===== src/rtl/icache.sv =====
// Direct-mapped, one-word-per-block instruction cache between the datapath imem port
// and the memory controller. Hits are combinational; misses refill through a two-state FSM.
module icache #(
    parameter int unsigned NSETS = 16
) (
    input  logic        CLK,
    input  logic        nRST,
    input  logic        imemREN,
    input  logic [31:0] imemaddr,
    output logic        ihit,
    output logic [31:0] imemload,
    output logic        iREN,
    output logic [31:0] iaddr,
    input  logic        iwait,
    input  logic [31:0] iload,
    input  logic        flush,
    output logic [31:0] hit_count,
    output logic [31:0] miss_count
);
    localparam int unsigned IDXW = $clog2(NSETS);
    localparam int unsigned TAGW = 30 - IDXW;

    typedef enum logic {IDLE, FETCH} state_t;

    state_t           state, next_state;
    logic [NSETS-1:0] valid;
    logic [TAGW-1:0]  tags  [NSETS];
    logic [31:0]      words [NSETS];
    logic [31:0]      lat_addr;

    logic [IDXW-1:0]  idx, lat_idx;
    logic [TAGW-1:0]  tag, lat_tag;
    logic             hit, start_miss, fill;

    assign idx     = imemaddr[2+IDXW-1:2];
    assign tag     = imemaddr[31:2+IDXW];
    assign lat_idx = lat_addr[2+IDXW-1:2];
    assign lat_tag = lat_addr[31:2+IDXW];

    // A flush cycle never hits and never starts a miss.
    always_comb begin
        hit        = imemREN && (state == IDLE) && !flush && valid[idx] && (tags[idx] == tag);
        start_miss = imemREN && (state == IDLE) && !flush && !hit;
        fill       = (state == FETCH) && !iwait;
    end

    always_ff @(posedge CLK or negedge nRST) begin
        if (!nRST) begin
            state <= IDLE;
        end else begin
            state <= next_state;
        end
    end

    always_comb begin
        next_state = state;
        case (state)
            IDLE:    if (start_miss) next_state = FETCH;
            FETCH:   if (!iwait)     next_state = IDLE;
            default: next_state = IDLE;
        endcase
    end

    always_comb begin
        ihit     = hit;
        imemload = hit ? words[idx] : '0;
        iREN     = (state == FETCH);
        iaddr    = (state == FETCH) ? lat_addr : '0;
    end

    // Fill is applied after the flush clear so the frame being refilled survives.
    always_ff @(posedge CLK or negedge nRST) begin
        if (!nRST) begin
            valid      <= '0;
            lat_addr   <= '0;
            hit_count  <= '0;
            miss_count <= '0;
        end else begin
            if (flush) valid <= '0;
            if (fill)  valid[lat_idx] <= 1'b1;
            if (start_miss) begin
                lat_addr   <= {imemaddr[31:2], 2'b00};
                miss_count <= miss_count + 32'd1;
            end
            if (hit) hit_count <= hit_count + 32'd1;
        end
    end

    always_ff @(posedge CLK) begin
        if (fill) begin
            tags[lat_idx]  <= lat_tag;
            words[lat_idx] <= iload;
        end
    end

endmodule


===== config.mk =====
export PLATFORM = ihp-sg13g2
export DESIGN_NAME = icache
export DESIGN_NICKNAME = d
export VERILOG_FILES = /design/src/rtl/icache.sv
export SDC_FILE = /design/constraint.sdc
export NUM_CORES = 1
export LEC_CHECK = 0
export BUFFER_PORTS_ARGS = -buffer_cell sg13g2_buf_4
export CAP_MARGIN = 20
export CORE_UTILIZATION = 45
export CTS_CLUSTER_SIZE = 8
export DETAILED_ROUTE_END_ITERATION = 10
export PLACE_DENSITY = 0.7
export SLEW_MARGIN = 20
export SYNTH_ARGS = -nofsm -noshare
export SYNTH_HDL_FRONTEND = slang
export SYNTH_SLANG_ARGS = --single-unit

===== constraint.sdc =====
create_clock -name CLK -period 3 [get_ports CLK]
set_clock_uncertainty 0.2 [all_clocks]
set_input_delay 0.3 -clock CLK [delete_from_list [all_inputs] [get_ports CLK]]
set_output_delay 0.3 -clock CLK [all_outputs]
set_load 0.05 [all_outputs]

==> results of run 1 <==
==> cell usage after synthesis, types with 2 or more instances <==
library cell	count	share of area
buf_4	25	0.0041
nand3_1	28	0.0029
nand2_1	34	0.0028
a221oi_1	2	0.00033
and4_1	11	0.0018
and3_1	6	0.00087
nand2b_1	23	0.0024
and2_1	44	0.0045
buf_2	19	0.0020
nor3_2	7	0.0013
inv_1	33	0.0020
a21oi_1	5	0.00052
o21ai_1	19	0.0020
buf_8	26	0.0070
mux4_1	267	0.12
nand4_1	28	0.0035
nand3b_1	2	0.00029
mux2_1	1025	0.21
nor4_1	13	0.0016
nor2b_1	40	0.0041
buf_16	4	0.0021
buf_1	290	0.024
xnor2_1	64	0.011
xor2_1	34	0.0056
nor4_2	3	0.00074
dfrbpq_1	1039	0.58
nor3_1	26	0.0027
nor2_1	17	0.0014
==> registers in the layout (all words and copies together), names as in the netlist <==
| register | cells |
|---|---|
| words | 512 |
| miss_count | 32 |
| iREN | 1 |
| tags | 416 |
| hit_count | 32 |
| valid | 16 |
| lat_addr | 30 |
==> layout make-up <==
cell class / instances / area (um^2)
Timing Repair Buffer: 753 / 8890
Inverter: 34 / 200
Sequential cell: 1039 / 50900
Fill cell: 9335 / 85100
Clock buffer: 181 / 8210
Clock inverter: 1 / 5.44
Tie cell: 930 / 6750
Multi-Input combinational cell: 1703 / 33300
==> report_power, final <==
part	internal, uW	switching (uW)
sequential	26300	1950
clock	8780	4310
combinational	4650	2270
==> cell families (layout without fill, tap and decap cells) <==
logic type             after synthesis  count (layout)  share of synthesized area
XOR/XNOR                            98              98                     0.0162
buffers and inverters              398             969                     0.0413
other                                2             930                   0.000165
AO/OA/AOI/OAI                       28              28                    0.00308
AND/OR/NAND/NOR                    285             285                     0.0313
flip-flops                        1039            1039                      0.580
multiplexers                      1292            1292                      0.328
==> cells in the final DEF (no fill, tap or decap), types with 25 or more instances in the layout <==
cell and instances:
and2_1 44, buf_1 351, buf_16 188, buf_2 78
buf_4 190, buf_8 67, dfrbpq_1 1034, dlygate4sd3_1 60
inv_1 33, mux2_1 1025, mux4_1 267, nand2_1 34
nand3_1 28, nand4_1 28, nor2b_2 31, nor3_1 25
tiehi 928, xnor2_1 64, xor2_1 34
==> worst paths after layout <==
kind | from | endpoint | slack [ns] | cells past startpoint
setup / recovery | imemaddr[3] | imemload[13] | -0.02 | 17
hold / removal | iload[30] | words[12][30] | 0.07 | 3
setup reg to reg | tags[2][3] | hit_count[9] | 0.32 | 15
hold reg to reg | hit_count[31] | hit_count[31] | 0.09 | 1
max in group asynchronous | nRST | hit_count[25] | 1.53 | 5
min in group asynchronous | nRST | lat_addr[24] | 0.29 | 2
==> critical path, cell delays in order <==
cell     delay, ns
buf_4         0.13
buf_8         0.13
buf_2         0.13
mux4_1        0.15
mux2_1        0.13
xnor2_1       0.14
buf_2         0.13
nand4_1       0.10
o21ai_1       0.06
buf_2         0.11
and4_1        0.16
nand4_1       0.27
buf_8         0.19
buf_8         0.10
buf_8         0.08
nor2b_2       0.06
buf_8         0.10
==> through the flow <==
step           power, uW  setup WS, ns   util  instances
6_report           48200       -0.0176  0.560       4641
5_1_grt            49800        -0.227  0.560       4641
4_1_cts            48300        -0.111  0.559       4638
3_5_place_dp       35100        -0.176  0.509       4391
3_3_place_gp       34900        -0.212  0.509       4391
2_1_floorplan      33100         0.429      -       4070
==> timing repair <==
action                                  4_1_cts  5_1_grt
setup buffers                                 5        3
hold buffers                                 60        0
pin swaps                                     5        7
gates cloned                                  0        0
endpoints found under the setup margin       32       33
endpoints found under the hold margin       296        0
gates resized for setup                      73       13
==> routing by layer <==
| metal | global-route usage | vias up |
|---|---|---|
| Metal1 | - | 14600 |
| Metal2 | 0.219 | 12800 |
| Metal3 | 0.159 | 186 |
| Metal4 | 0.0000730 | 0 |
| Metal5 | 0 | - |
==> run metrics, run 1 <==
largest net degree at the start of global routing 17; clock-pin slew on the worst setup and hold paths approximately 0.020 ns; Pleak about 6.2 uW; Placer Congestion 0.480; ys flop type dfrbpq_1; DRT antenna net count 0; hold crit path type primary input to flip-flop; WL Metal2 approximately 87 mm; CTS Buffer Depth 4; Syn. warnings 1; Startpoint Class primary input; Slew Limit Fails 0; initial antenna violation count 0; Peak VDD IR 31.1 mV; Min Clock Period, post-route 3.02 ns; DR DRC count 0; vias 27.6k; Final Cell Area between 100000 and 150000 um^2; synthesized area 87700 um^2; final setup margin -0.0176 ns; wire length per cell 35.7 um; # H-tree levels 5; share of cells above drive strength 1 0.124; RSZ-0062 raised after global routing yes; final worst-path cycle share 1.01; Tap Count 0; Achievable Freq 331 MHz; total grt overflow 0; cells after synthesis 3142; Metal4 WL post-DR between 1 and 1.5 mm; Metal3 routed WL 77.5 mm; PortBufs 194; Slew HR 0.801; vias per inst 5.94; power density over cell area 445 nW/um^2; final wirelength 166 mm; Synth-to-Final Area Change 23.4%; Initial Utilization 0.454; TritonCTS clock tree done; slew at the pin closest to its max-slew limit 0.498 ns; die area 227000 um^2; CP Capture Type output pin; Crit Path Max Fanout 8; WP data arrival 2.52 ns; register area share after synthesis 0.580; Core Area around 190000 um^2; Ant. Diodes 0; Final nets 4709; Hold WS 0.0736 ns; Pre-antenna DRT Iters 4; row cnt 116; CP Data Required Time about 2.5 ns; vias in the first global route roughly 30k; Iter 0 DRT Violations 1253; HPWL Detailed 122 mm; status finished with violations; post-synthesis register bit count 1039; setup TNS -0.175 ns; die width 477 um; first-pass GRT wire length 246 mm; Worst-Skew Late Latency 0.41 ns; Die H 477 um; cts bufs inserted 179; Top Metal Used Metal4; Avg Cell Area, Syn around 28 um^2; Synth cell types 36; IO Pins between 150 and 200; critical path class primary input to output pin; max-fanout violation count 1; Cell Area, Placed 98400 um^2; CTS sink count 1039; violated checks max-fanout violations, negative setup slack; total track usage 0.0933; Final Hold Viols 0; Root Driver buf_16; Max Cap Viol 0; Setup Viol. Count Final 19
Note: power is estimated with default switching activity, not from simulation.
==> run 2: changes to the inputs <==
--- a/config.mk
+++ b/config.mk
@@ -7,10 +7,12 @@
 export LEC_CHECK = 0
 export BUFFER_PORTS_ARGS = -buffer_cell sg13g2_buf_4
 export CAP_MARGIN = 20
+export CELL_PAD_IN_SITES_DETAIL_PLACEMENT = 0
+export CELL_PAD_IN_SITES_GLOBAL_PLACEMENT = 1
 export CORE_UTILIZATION = 45
 export CTS_CLUSTER_SIZE = 8
 export DETAILED_ROUTE_END_ITERATION = 10
-export PLACE_DENSITY = 0.7
+export PLACE_DENSITY = 0.77
 export SLEW_MARGIN = 20
 export SYNTH_ARGS = -nofsm -noshare
 export SYNTH_HDL_FRONTEND = slang
==> run 2 against run 1 <==
Utilization fell by 0.059 points. The flow finishes with violations (max-fanout violations). Largest cell class unchanged. Cell area is 0.11% lower. Setup slack improved by 0.13 ns. Sequential cell count unchanged. Sequential power about the same. Combinational power down 0.9%.
==> run metrics, run 2 (synthesized netlist as in run 1, its figures left out) <==
Pleak 6.20 uW (-0.21%); Setup Viol. Count Final 0 (-19); vias 27.2k (-1.2%); total grt overflow 0 (unchanged); Min Clock Period, post-route 2.89 ns (-0.125 ns); Pre-antenna DRT Iters 4 (unchanged); Ant. Diodes 0 (unchanged); WP data arrival 2.39 ns (-0.13 ns); violated checks max-fanout violations; DR DRC count 0 (unchanged); wire length per cell 35.7 um (about the same); final wirelength 166 mm (-0.16%); most used cell along the critical path buf_8; Synth-to-Final Area Change 23.3%; CP max stage cell mux4_1; Hold Path Stages 1 (-2); Placer Congestion 0.480 (about the same); vias in the first global route 30.6k (-1.0%); Die H 477 um (unchanged); cts bufs inserted 179 (unchanged); Final Hold Viols 0 (unchanged); share of cells above drive strength 1 0.121 (-0.00272); die width 477 um (unchanged); Most flops, register words; Slew HR 0.771 (-0.0304); commonest non-fill, non-tap cell in the layout dfrbpq_1; Crit Path Max Fanout 8 (unchanged); Tap Count 0 (unchanged); Worst-Skew Late Latency 0.41 ns (about the same); total track usage 0.0930 (-0.000371); Largest register FFs 512 (unchanged); # H-tree levels 5 (unchanged); status finished with violations; vias per inst 5.88 (-1.2%); hold crit path type flip-flop to flip-flop; CTS sink count 1039 (unchanged); RSZ-0062 raised after global routing yes; Metal4 WL post-DR 898 um (-26%); PortBufs 194 (unchanged); clock-pin slew on the worst setup and hold paths 0.02 ns (about the same); worst-path cell chain buf_4 > buf_16 > buf_16 > buf_8 > mux4_1 > mux2_1 > mux2_1 > xnor2_1 > nand4_1 > nor3_1 > nand4_1 > buf_8 > buf_8 > nor2b_1 > buf_2 > buf_8; worst stage delay on the critical path 0.21 ns (-0.06 ns); HPWL Detailed 122 mm (-0.49%); Root Driver buf_16; CTS Buffer Depth 4 (unchanged); Final nets 4706 (-0.064%); Core Area 193000 um^2 (unchanged); setup TNS 0 ns (+0.175 ns); Slew Limit Fails 0 (unchanged); die area 227000 um^2 (unchanged); CP Data Required Time 2.50 ns (about the same); Initial Utilization 0.454 (unchanged); Max Cap Viol 0 (unchanged); Iter 0 DRT Violations 1010 (-19%); Fillers 9435 (+1.1%); slew at the pin closest to its max-slew limit 0.575 ns (+0.0763 ns); max-fanout violation count 1 (unchanged); largest net degree at the start of global routing 17 (unchanged); WL Metal2 88.2 mm (+1.3%); row cnt 116 (unchanged); DRT antenna net count 0 (unchanged); power density over cell area 445 nW/um^2 (-0.12%); Peak VDD IR 5.60 mV (-82%); commonest cells after routing, fill and taps aside 1034 x dfrbpq_1, 1025 x mux2_1, 928 x tiehi, 347 x buf_1, 267 x mux4_1; first-pass GRT wire length 245 mm (-0.50%); TritonCTS clock tree done; Final Core Density 0.559 (-0.000591); biggest regs words x512, tags x416; Metal3 routed WL 76.3 mm (-1.6%); initial antenna violation count 1 (+1); IO Pins 199 (unchanged); Achievable Freq 346 MHz (+4.3%); Reg2Reg Depth 15 (unchanged); Startpoint Class primary input; CP Capture Type output pin; critical path class primary input to output pin; final worst-path cycle share 0.964 (-0.0417)
-- run 2: cell types whose count changed in the layout (fill, tap and decap cells not counted), moves of 3 or more --
| cell | change |
|---|---|
| buf_8 | -13 |
| nor2b_2 | -12 |
| buf_16 | +3 |
| buf_2 | +3 |
| buf_1 | -4 |
| nor2b_1 | +12 |
| buf_4 | +7 |
-- run 2: final cells by class --
type                       count  area (um^2)  area share
timing repair buffer         750         8840      0.0817
clock inverter                 1         5.44   0.0000503
tie                          930         6750      0.0624
clock buffer                 181         8210      0.0759
inverter                      34          187     0.00173
multi-input combinational   1703        33300       0.308
sequential                  1039        50900       0.471
-- run 2: worst paths after layout --
check	start	to	slack (ns)
max	imemaddr[4]	imemload[0]	0.11
min	hit_count[31]	hit_count[31]	0.08
max reg2reg	tags[2][0]	lat_addr[24]	0.34
min reg2reg	hit_count[31]	hit_count[31]	0.08
max in group asynchronous	nRST	lat_addr[2]	1.93
min in group asynchronous	nRST	hit_count[1]	0.09
-- run 2: critical path, delay by kind of cell --
kind | cells | cell delay, ns
buf+inv | 8 | 0.91
simple gates | 4 | 0.51
xor+xnor | 1 | 0.19
mux | 3 | 0.45
-- run 2: what timing repair did --
item	in CTS	in global routing
resized for setup	25	41
pin swaps	7	3
endpoints found under the setup margin	28	27
setup buffers	8	4
hold buffers	61	0
hold endpoints to repair	334	0
-- run 2: report_power, final --
group / total (uW) / switching, uW / internal (uW)
sequential: 28200 / 1920 / 26300
combinational: 6860 / 2240 / 4620
clock: 13100 / 4300 / 8780
total: 48100 / 8450 / 39700
-- run 2: layer usage --
metal / track usage / part of all wire / up-vias
Metal5: 0.000312 / 0.0010 / -
Metal2: 0.219 / 0.53 / 12500
Metal4: 0.0000547 / 0.0054 / 4
Metal3: 0.157 / 0.46 / 150
Metal1: - / - / 14600
-- run 2: metrics by stage --
stage / worst slack, ns / area (um^2) / hold slack [ns] / instances / total power (uW)
after floorplan: 0.429 / 94500 / 0.0677 / 4070 / 33100
after global placement: -0.0950 / 98500 / 0.0717 / 4383 / 34800
after detailed placement: -0.116 / 98500 / 0.0722 / 4383 / 35100
after CTS: -0.000155 / 108000 / 0.0260 / 4634 / 48300
after global routing: -0.0473 / 108000 / 0.0386 / 4638 / 49700
final: 0.107 / 108000 / 0.0779 / 4638 / 48100
